<file path="src/rtl/pipe_sequencer.sv">
// pipe_sequencer: run/drain/halt/single-step controller for a four-stage
// pipeline (PC/IFetch, IF/ID, ID/EX, EX/WB). Moore outputs decoded from
// the state register. Optional retired-instruction counter is built only
// when the macro PIPE_SEQ_RETIRE_CNT_EN is defined; otherwise retired_cnt
// is tied to zero.
module pipe_sequencer #(
    parameter int DRAIN_CYCLES = 3,
    parameter int CNT_W        = 16
) (
    input  logic             clk,
    input  logic             rst,
    input  logic             start,
    input  logic             halt_req,
    input  logic             halt_detect,
    input  logic             step_req,
    input  logic             wb_valid,
    output logic             pc_en,
    output logic             if_id_en,
    output logic             flush_if_id,
    output logic             id_ex_en,
    output logic             ex_wb_en,
    output logic             busy,
    output logic             halted,
    output logic [2:0]       state,
    output logic [CNT_W-1:0] retired_cnt
);

    // A drain length below one cycle makes no sense; clamp it.
    localparam int DRAIN_EFF = (DRAIN_CYCLES < 1) ? 1 : DRAIN_CYCLES;
    localparam int DW        = (DRAIN_EFF < 2) ? 1 : $clog2(DRAIN_EFF + 1);

    typedef enum logic [2:0] {
        S_IDLE   = 3'd0,
        S_RUN    = 3'd1,
        S_DRAIN  = 3'd2,
        S_HALTED = 3'd3,
        S_STEP   = 3'd4
    } state_e;

    state_e          state_q, state_d;
    logic [DW-1:0]   drain_cnt_q, drain_cnt_d;

    // State and drain counter registers with synchronous active-low reset.
    always_ff @(posedge clk) begin
        // NOTE: clocked state uses non-blocking (<=) so every flop samples
        // pre-edge values; blocking here would create order-dependent races.
        if (!rst) begin
            state_q     <= S_IDLE;
            drain_cnt_q <= '0;
        end else begin
            state_q     <= state_d;
            drain_cnt_q <= drain_cnt_d;
        end
    end

    // Next-state logic; DRAIN ignores every request until the pipe is empty.
    always_comb begin
        // NOTE: defaults first so every path assigns every signal; a missing
        // branch would otherwise infer a latch.
        state_d     = state_q;
        drain_cnt_d = drain_cnt_q;
        case (state_q)
            S_IDLE: begin
                if (start) state_d = S_RUN;
            end
            S_RUN: begin
                if (halt_req || halt_detect) begin
                    state_d     = S_DRAIN;
                    drain_cnt_d = DW'(DRAIN_EFF);
                end
            end
            S_DRAIN: begin
                if (drain_cnt_q <= DW'(1)) begin
                    state_d     = S_HALTED;
                    drain_cnt_d = '0;
                end else begin
                    drain_cnt_d = drain_cnt_q - DW'(1);
                end
            end
            S_HALTED: begin
                if (start)         state_d = S_RUN;
                else if (step_req) state_d = S_STEP;
            end
            S_STEP: begin
                state_d = S_HALTED;
            end
            default: begin
                state_d     = S_IDLE;
                drain_cnt_d = '0;
            end
        endcase
    end

    // Moore output decode; pc_en and flush_if_id are never both high.
    always_comb begin
        pc_en       = 1'b0;
        if_id_en    = 1'b0;
        flush_if_id = 1'b0;
        id_ex_en    = 1'b0;
        ex_wb_en    = 1'b0;
        busy        = 1'b0;
        halted      = 1'b0;
        case (state_q)
            S_RUN, S_STEP: begin
                pc_en    = 1'b1;
                if_id_en = 1'b1;
                id_ex_en = 1'b1;
                ex_wb_en = 1'b1;
                busy     = 1'b1;
            end
            S_DRAIN: begin
                if_id_en    = 1'b1;
                flush_if_id = 1'b1;
                id_ex_en    = 1'b1;
                ex_wb_en    = 1'b1;
                busy        = 1'b1;
            end
            S_HALTED: begin
                halted = 1'b1;
            end
            default: begin
            end
        endcase
    end

    assign state = state_q;

`ifdef PIPE_SEQ_RETIRE_CNT_EN
    logic [CNT_W-1:0] retired_cnt_q, retired_cnt_d;

    // Saturating count of real instructions leaving EX/WB.
    always_comb begin
        retired_cnt_d = retired_cnt_q;
        if (ex_wb_en && wb_valid && (retired_cnt_q != {CNT_W{1'b1}}))
            retired_cnt_d = retired_cnt_q + CNT_W'(1);
    end

    // Retired counter register.
    always_ff @(posedge clk) begin
        if (!rst) retired_cnt_q <= '0;
        else      retired_cnt_q <= retired_cnt_d;
    end

    assign retired_cnt = retired_cnt_q;
`else
    // Counter compiled out: port kept, constant zero, wb_valid unused.
    logic unused_wb_valid;
    assign unused_wb_valid = wb_valid;
    assign retired_cnt     = '0;
`endif

endmodule
</file>
<file path="config.mk">
export PLATFORM = ihp-sg13g2
export DESIGN_NAME = pipe_sequencer
export DESIGN_NICKNAME = d
export VERILOG_FILES = /design/src/rtl/pipe_sequencer.sv
export SDC_FILE = /design/constraint.sdc
export NUM_CORES = 1
export LEC_CHECK = 0
export BUFFER_PORTS_ARGS = -buffer_cell sg13g2_buf_2
export CORE_AREA = 18 18 81 84
export DETAILED_ROUTE_END_ITERATION = 12
export DIE_AREA = 0 0 99 102
export GPL_TIMING_DRIVEN = 0
export HOLD_SLACK_MARGIN = 0.06
export PLACE_DENSITY = 0.42
export SETUP_SLACK_MARGIN = 0.5
export SKIP_CTS_REPAIR_TIMING = 1
export SLEW_MARGIN = 10
export SYNTH_ARGS = -nofsm -noshare
export SYNTH_HDL_FRONTEND = slang
export SYNTH_SLANG_ARGS = --single-unit
</file>
<file path="constraint.sdc">
create_clock -name clk -period 1.1 [get_ports clk]
set_clock_uncertainty 0.15 [all_clocks]
set_input_delay 0.22 -clock clk [delete_from_list [all_inputs] [get_ports clk]]
set_output_delay 0.22 -clock clk [all_outputs]
set_load 0.02 [all_outputs]
</file>
==> results.cfg, run 1 <==
[grt]
grt_max_degree = 9
grt_pass1_wl_mm = 3.42
busiest_layer = Metal2
metal4_usage_pct = 0
grt_usage_pct = 3.17
antenna_found_initial = 0
grt_overflow_total = 0
use_metal2_pct = 7.57
grt_pass1_vias = 516
grtUsagemetal3_pct = 5.31

[worst_setup_path]
path_cells = buf_8 -> buf_16 -> xnor2_1 -> nor2_2 -> or2_2 -> buf_2 -> buf_8
crit_slowest_cell = dfrbpq_2
path_common_cell = buf_8
crit_type = flop to output pin
worstPathRequired_ns = 0.73
critPathMaxFanout = 5
arrival_ns = 0.98
cp-start-kind = flop
end_kind = output pin
critPathMaxStageDelay_ns = 0.20

[detailed_routing]
via_count = 527
ant_nets = 0
drc = 0
finalWirelength_mm = 2.45
drtIter0Drc = 36
dr.pass1.iters = 4
wl_per_cell_um = 19.0
via_per_inst = 4.09

[place]
post-place-cells = 109
gp_congestion = 0.495
dpl_cell_area_um2 = 1190
place_ws_ns = -0.262
port_buffers = 15
dp_hpwl_mm = 1.71

[synth]
synth_xor_xnor_area_share_pct = 1.72
synth_compound_area_share_pct = 18.5
synth_top_cell_area_share_pct = 29.0
ys_seq_elements = 5
synth.yosys.warnings = 1
muxShareOfSynthArea_pct = 0
synth_comb_area_leader = buffers and inverters
syn_area_per_cell_um2 = 11.7
synth_top_cell_by_area = dfrbpq_1
synth_seq_area_share_pct = 29.0
synth_area_um2 = 846
ys_types = 20
netlist_top_cells_area = dfrbpq_1 (29%), buf_1 (16%), a21oi_1 (7.5%), o21ai_1 (7.5%), buf_8 (5.6%)
synth_simple_gate_area_share_pct = 23.4
syn_inst = 72

[final_layout]
layout_common_cells = buf_1 (28), buf_2 (18), tielo (16)
nNetsFinal = 137
final_common_cell = buf_1
drive_gt1_share_pct = 32.6
fin_cells = 129
antenna_cells = 0
fin_area_um2 = 1570
area_growth_pct = 86.3

[die]
die_width_um = 99
ios = 33
rows = 17
initial_core_util_pct = 21.1
chipHeight_um = 102
die-area_um2 = 10100
tapCellCount = 0
core_area_um2 = 4010

[sta]
max-slew-margin-rel_pct = 92.3
slew_viol_final = 0
hold_slack_ns = 0.104
setup_slack_ns = -0.248
fin_crit_sh_pct = 123
fmax_ghz = 0.742
layout_min_cycle_time_ns = 1.35
tightest_slew_ns = 0.194
final_hold_viol_count = 0
rsz0062_at_grt = true
drv_fanout = 0
final-setup-viol-count = 10

[clock_tree]
htreeDepth = 1
cts_buffers = 3
clk_root_buffer_cell = buf_2
clk_latency_ns = 0.15
clk_pin_slew_ns = 0.05
clk_path_buf_depth = 2
cts_tree = done
clock-sinks = 5

[flow_run]
maxCapViolCount = 0

[pwr]
p_leak_nw = 165
power_density_nw_per_um2 = 525
peakVddDrop_mv = 4.30

[status]
status = finished, violations left
violations = setup timing

[worst_hold_path]
hold_class = input pin to flop
where the power goes:
part	switching, mW	internal [mW]
logic	0.184	0.243
clock network	0.0562	0.0565
registers	0.0115	0.276
total	0.251	0.575
cell usage after synthesis:
| master | count |
|---|---|
| nand2_1 | 4 |
| inv_2 | 1 |
| inv_1 | 3 |
| nor2b_1 | 4 |
| and3_1 | 1 |
| o21ai_1 | 7 |
| nor3_1 | 2 |
| buf_2 | 1 |
| or2_1 | 5 |
| tielo | 1 |
| nor2b_2 | 1 |
| and4_1 | 1 |
| a21oi_1 | 7 |
| tiehi | 1 |
| a221oi_1 | 2 |
| buf_8 | 2 |
| xnor2_1 | 1 |
| buf_1 | 19 |
| dfrbpq_1 | 5 |
| nor2_1 | 4 |
flip-flops by register name (all words and copies together) (netlist names):
name,count
state,3
drain_cnt_q,2
worst max-delay path: cells and delay by family, from the launching register on:
family,cells,cell delay [ns]
buf+inv,4,0.32
simple gates,2,0.22
xor+xnor,1,0.09
flops,1,0.20
layout make-up:
type / count / area (µm²)
flip-flops and latches: 5 / 250
multi-input cells: 39 / 392
tie cells: 21 / 152
fillers: 270 / 2430
clock inverters: 1 / 5.44
clock buffers: 3 / 27.2
inverters: 4 / 36.3
plain buffers: 22 / 214
repair buffers: 34 / 497
cells by family after synthesis:
logic type,Yosys count
other,2
XOR/XNOR,1
buffers and inverters,26
AND/OR/NAND/NOR,22
AO/OA/AOI/OAI,16
flip-flops,5
path summary, 6_finish.rpt:
kind                                      from        endpoint  slack (ns)  cells past startpoint
worst max register to register        state[0]  drain_cnt_q[0]       -0.22                     10
worst min register to register  drain_cnt_q[1]  drain_cnt_q[1]        0.20                      2
worst max-delay path                  state[0]        id_ex_en       -0.25                      7
worst min-delay path                       rst  drain_cnt_q[1]        0.10                      3
routing by layer:
metal   wire, µm  vias up
Metal1         -      313
Metal4         8        0
Metal5         0        -
Metal3       970        2
Metal2      1470      212
through the flow:
step / power, mW / util (%) / TNS (ns)
floorplan: 0.487 / - / -0.155
global placement: 0.556 / 29.1 / -0.110
detailed placement: 0.561 / 29.7 / -1.20
CTS: 0.676 / 30.5 / -2.42
global route: 0.878 / 39.3 / -2.51
finish: 0.827 / 39.3 / -1.74
(Power assumes the default switching activity.)
==> run 2: changes to the inputs <==
--- a/config.mk
+++ b/config.mk
@@ -11,7 +11,7 @@
 export DIE_AREA = 0 0 99 102
 export GPL_TIMING_DRIVEN = 0
 export HOLD_SLACK_MARGIN = 0.06
-export PLACE_DENSITY = 0.42
+export PLACE_DENSITY = 0.5
 export SETUP_SLACK_MARGIN = 0.5
 export SKIP_CTS_REPAIR_TIMING = 1
 export SLEW_MARGIN = 10
==> constraint.sdc (replaced) <==
create_clock -name clk -period 1.1 [get_ports clk]
set_clock_uncertainty 0.15 [all_clocks]
set_input_delay 0.165 -clock clk [delete_from_list [all_inputs] [get_ports clk]]
set_output_delay 0.165 -clock clk [all_outputs]
set_load 0.02 [all_outputs]
==> run 2 against run 1 <==
Compared with the run above:
- the flow still finishes with violations (setup timing)
- total power is 2.9% lower
- clock power is 5% lower
- worst setup slack better by 0.091 ns
- combinational power is 4% lower
- via count is 4.0% higher
- first-iteration DRC count is 11% higher
- cell count is 4.7% lower
- critical path type unchanged
==> results.cfg, run 2 (synthesis gave the netlist of run 1 again) <==
[grt]
antenna_found_initial = 0
grt_pass1_vias = 511
grt_max_degree = 9
grt_pass1_wl_mm = 3.33
grt_usage_pct = 2.99
grt_overflow_total = 0

[worst_hold_path]
hold_class = input pin to flop
min_from = rst
hold_path_end = state[1]
min_path_cells = 3

[final_layout]
regArea_um2 = 250
final_common_cell = buf_1
largest_reg_flops = 3
multi_input_area_um2 = 390
layout_common_cells = buf_1 (22), buf_2 (18), tielo (16)
drive_gt1_share_pct = 33.3
finalCoreUtilization_pct = 38.1
nNetsFinal = 131
area_growth_pct = 80.7
fin_cells = 123
antenna_cells = 0
fillers = 262

[sta]
finalSetupTns_ns = -0.663
layout_min_cycle_time_ns = 1.26
drv_fanout = 0
fin_crit_sh_pct = 114
fmax_ghz = 0.796
max-slew-margin-rel_pct = 92.5
final_hold_viol_count = 0
tightest_slew_ns = 0.188
slew_viol_final = 0
final-setup-viol-count = 5
setup_slack_ns = -0.157
rsz0062_at_grt = true

[worst_setup_path]
r2r_slack_ns = 0.04
critPathMaxStageDelay_ns = 0.21
worstPathRequired_ns = 0.78
critPathMaxFanout = 5
cp-start-kind = flop
crit_type = flop to output pin
reg2reg_to = drain_cnt_q[0]
crit_slowest_cell = dfrbpq_2
end_kind = output pin
path_cells = buf_8 -> buf_16 -> xnor2_1 -> nor2_2 -> or2_2 -> buf_2 -> buf_8
arrival_ns = 0.94
path_common_cell = buf_8
r2r_start = state[0]
reg2regPathDepth = 6

[detailed_routing]
via_per_inst = 4.46
dr_wl_metal4_um = 40
finalWirelength_mm = 2.37
dr.pass1.iters = 4
via_count = 548
wl_per_cell_um = 19.3
drc = 0
ant_nets = 0
wl_metal3_um = 982
top_layer_used = Metal4
drtIter0Drc = 40
routedLengthmetal2_mm = 1.35

[clock_tree]
clk_latency_ns = 0.15
htreeDepth = 1
cts_buffers = 3
clk_pin_slew_ns = 0.04
clock-sinks = 5
cts_tree = done
clk_path_buf_depth = 2
clk_root_buffer_cell = buf_2

[die]
ios = 33
chipHeight_um = 102
die-area_um2 = 10100
rows = 17
tapCellCount = 0
initial_core_util_pct = 21.1
core_area_um2 = 4010
die_width_um = 99

[place]
gp_congestion = 0.507
port_buffers = 15
place_ws_ns = -0.199
dp_hpwl_mm = 1.77
post-place-cells = 109

[status]
violations = setup timing
status = finished, violations left

[pwr]
finalPower_mw = 0.803
p_leak_nw = 169
power_density_nw_per_um2 = 525
peakVddDrop_mv = 4.85

[flow_run]
maxCapViolCount = 0
run 2: through the flow:
step | instance area (µm²) | hold WS [ns]
3_3_place_gp | 1170 | 0.183
2_1_floorplan | 1030 | 0.0967
6_report | 1530 | 0.0535
3_5_place_dp | 1190 | 0.208
4_1_cts | 1220 | 0.0459
5_1_grt | 1530 | 0.0586
run 2: per-layer routing:
layer / vias to the layer above / track usage [%]
Metal4: 0 / 0
Metal2: 241 / 7.29
Metal5: - / 0
Metal3: 5 / 4.91
Metal1: 302 / -
run 2: layout make-up:
| class | count | area share, % |
|---|---|---|
| buffer | 22 | 14.0 |
| clock buffer | 3 | 1.78 |
| clock inverter | 1 | 0.356 |
| inverter | 4 | 2.26 |
| multi-input combinational | 39 | 25.5 |
| sequential | 5 | 16.4 |
| tie | 21 | 9.98 |
| timing repair buffer | 28 | 29.7 |
run 2: worst max path at each step:
| stage | from | endpoint | slack, ns | cells after the start |
|---|---|---|---|---|
| after floorplan | state[0] | ex_wb_en | 0.003 | 5 |
| after global placement | state[0] | id_ex_en | 0.03 | 6 |
| after detailed placement | state[0] | if_id_en | -0.20 | 7 |
| after CTS | state[0] | if_id_en | -0.36 | 7 |
| after global routing | state[0] | id_ex_en | -0.22 | 7 |
| final | state[0] | id_ex_en | -0.16 | 7 |
run 2: power breakdown:
| group | total (mW) | switching [mW] | internal, mW |
|---|---|---|---|
| Clock | 0.107 | 0.0505 | 0.0563 |
| Sequential | 0.288 | 0.0113 | 0.276 |
| Combinational | 0.408 | 0.182 | 0.227 |
run 2: critical path: cells and delay by family (launching register included):
family	cells	cell delay (ns)
buffers and inverters	4	0.32
AND/OR/NAND/NOR	2	0.19
flip-flops	1	0.21
XOR/XNOR	1	0.09
==> run 3: changes to the inputs <==
--- a/config.mk
+++ b/config.mk
@@ -5,13 +5,14 @@
 export SDC_FILE = /design/constraint.sdc
 export NUM_CORES = 1
 export LEC_CHECK = 0
+export ABC_AREA = 1
 export BUFFER_PORTS_ARGS = -buffer_cell sg13g2_buf_2
 export CORE_AREA = 18 18 81 84
 export DETAILED_ROUTE_END_ITERATION = 12
 export DIE_AREA = 0 0 99 102
 export GPL_TIMING_DRIVEN = 0
 export HOLD_SLACK_MARGIN = 0.06
-export PLACE_DENSITY = 0.5
+export PLACE_DENSITY = 0.49
 export SETUP_SLACK_MARGIN = 0.5
 export SKIP_CTS_REPAIR_TIMING = 1
 export SLEW_MARGIN = 10
==> run 3 against run 2 <==
Compared with the run above:
- the flow still finishes with violations (setup timing)
- core utilization down 3.0 points
- synthesized cell count unchanged
- clock power decreased by 4%
- critical path depth increased by 1
- hold slack worse by 0.028 ns
- register-to-register slack worse by 0.02 ns
- first-iteration DRC count grew 15%
- global-route usage fell by 0.27 points
- combinational power increased to 2.5 times the previous value
- die area is the same
- clock-buffer cell count is the same
==> results.cfg, run 3 <==
[sta]
layout_min_cycle_time_ns = 1.16
finalSetupTns_ns = -0.213
drv_fanout = 0
rsz0062_at_grt = true
fmax_ghz = 0.861
slew_viol_final = 0
max-slew-margin-rel_pct = 94.2
tightest_slew_ns = 0.145
fin_crit_sh_pct = 106
hold_slack_ns = 0.0260
setup_slack_ns = -0.0621
final-setup-viol-count = 4
final_hold_viol_count = 0

[detailed_routing]
ant_nets = 0
drtIter0Drc = 46
wl_metal3_um = 895
wl_per_cell_um = 16.4
via_per_inst = 4.07
routedLengthmetal2_mm = 1.10
finalWirelength_mm = 2.01
drc = 0
via_count = 496
dr.pass1.iters = 2
dr_wl_metal4_um = 13

[synth]
ys_seq_elements = 5
syn_area_per_cell_um2 = 11.0
synth_seq_area_share_pct = 30.8
synth.yosys.warnings = 1
synthFlopType = dfrbpq_1
syn_inst = 72
synth_top_cell_by_area = dfrbpq_1
synth_area_um2 = 795
ys_types = 18
synth_common_cells = buf_1 (19), nor2_1 (10), inv_1 (7)
netlist_top_cells_area = dfrbpq_1 (31%), buf_1 (17%), nor2_1 (9.1%), nand2_2 (5.5%), inv_1 (4.8%)
synth_top_cell_area_share_pct = 30.8
yosysMostFrequentCell = buf_1

[pwr]
finalPower_mw = 1.51
power_density_nw_per_um2 = 1070
p_leak_nw = 172
peakVddDrop_mv = 2.90

[clock_tree]
clock-sinks = 5
cts_tree = done
htreeDepth = 1
clk_path_buf_depth = 2
cts_buffers = 3
clk_latency_ns = 0.15
clk_root_buffer_cell = buf_2
clk_pin_slew_ns = 0.04

[die]
ios = 33
chipHeight_um = 102
rows = 17
core_area_um2 = 4010
die-area_um2 = 10100
tapCellCount = 0
die_width_um = 99
initial_core_util_pct = 19.8

[worst_setup_path]
worstPathRequired_ns = 0.78
crit_slowest_cell = dfrbpq_2
end_kind = output pin
reg2regPathDepth = 6
path_cells = inv_4 -> nor2_2 -> nand2_2 -> nand2_2 -> nor2_2 -> inv_4 -> buf_8 -> buf_8
cp-start-kind = flop
critPathMaxFanout = 5
crit_type = flop to output pin
critPathMaxStageDelay_ns = 0.22
arrival_ns = 0.85

[final_layout]
fillers = 273
layout_common_cells = buf_1 (27), tielo (16), buf_2 (12)
regArea_um2 = 250
final_common_cell = buf_1
area_growth_pct = 76.9
multi_input_area_um2 = 392
antenna_cells = 0
nNetsFinal = 130
drive_gt1_share_pct = 38.5
largest_reg_flops = 3

[place]
dp_hpwl_mm = 1.63
gp_congestion = 0.495
port_buffers = 15

[status]
status = finished, violations left
violations = setup timing

[worst_hold_path]
hold_class = input pin to flop
min_path_cells = 3

[grt]
grt_pass1_vias = 498
antenna_found_initial = 0
grt_usage_pct = 2.72
grt_overflow_total = 0
grt_max_degree = 7
grt_pass1_wl_mm = 3.00

[flow_run]
maxCapViolCount = 0
run 3: changes by cell type in the layout (fill, tap and decap cells not counted), moves of 4 or more:
cell	previous run	this run
buf_2	18	12
nand2_2	0	7
a21oi_1	6	0
buf_1	22	27
nor2_1	3	7
inv_4	0	4
or2_1	4	0
o21ai_1	7	2
nor2_2	1	5
run 3: logic make-up (layout without fill, tap and decap cells):
logic type	after synthesis	after routing	share of synthesized area, %
simple gates	36	36	41.6
buf+inv	27	58	23.5
flops	5	5	30.8
other cells	2	21	1.83
compound gates	2	2	2.28
run 3: where the power goes:
group	total (mW)	switching [mW]	internal, mW
combinational	1.03	0.466	0.561
clock	0.103	0.0469	0.0562
sequential	0.376	0.0402	0.335
run 3: metal layers:
layer	GRT usage, %	up-vias	share of wire [%]
Metal1	-	284	-
Metal2	7.01	210	55
Metal3	4.16	2	45
Metal4	0	0	0.65
Metal5	0	-	0
run 3: final timing paths:
kind	from	end	slack, ns
min reg2reg	drain_cnt_q[0]	drain_cnt_q[0]	0.19
min	rst	state[1]	0.03
max	state[0]	id_ex_en	-0.06
max reg2reg	state[1]	drain_cnt_q[1]	0.02
run 3: area by class of cell:
cell class,instances,area share (%)
multi-input combinational,38,27.9
timing repair buffer,27,23.2
sequential,5,17.8
buffer,19,13.3
tie,21,10.8
inverter,8,4.65
clock buffer,3,1.94
clock inverter,1,0.387
run 3: metrics by stage:
stage,area (µm²),worst slack [ns],utilization [%],cells
after floorplan,1010,0.0730,-,91
after global placement,1150,0.0352,28.6,106
after detailed placement,1150,0.0420,28.6,106
after CTS,1180,-0.135,29.4,110
after global routing,1410,-0.116,35.1,122
final,1410,-0.0621,35.1,122
run 3: critical path: cells and delay by family, from the launching register on:
| kind | cells | cell delay (ns) |
|---|---|---|
| simple gates | 4 | 0.26 |
| flops | 1 | 0.22 |
| buf+inv | 4 | 0.22 |
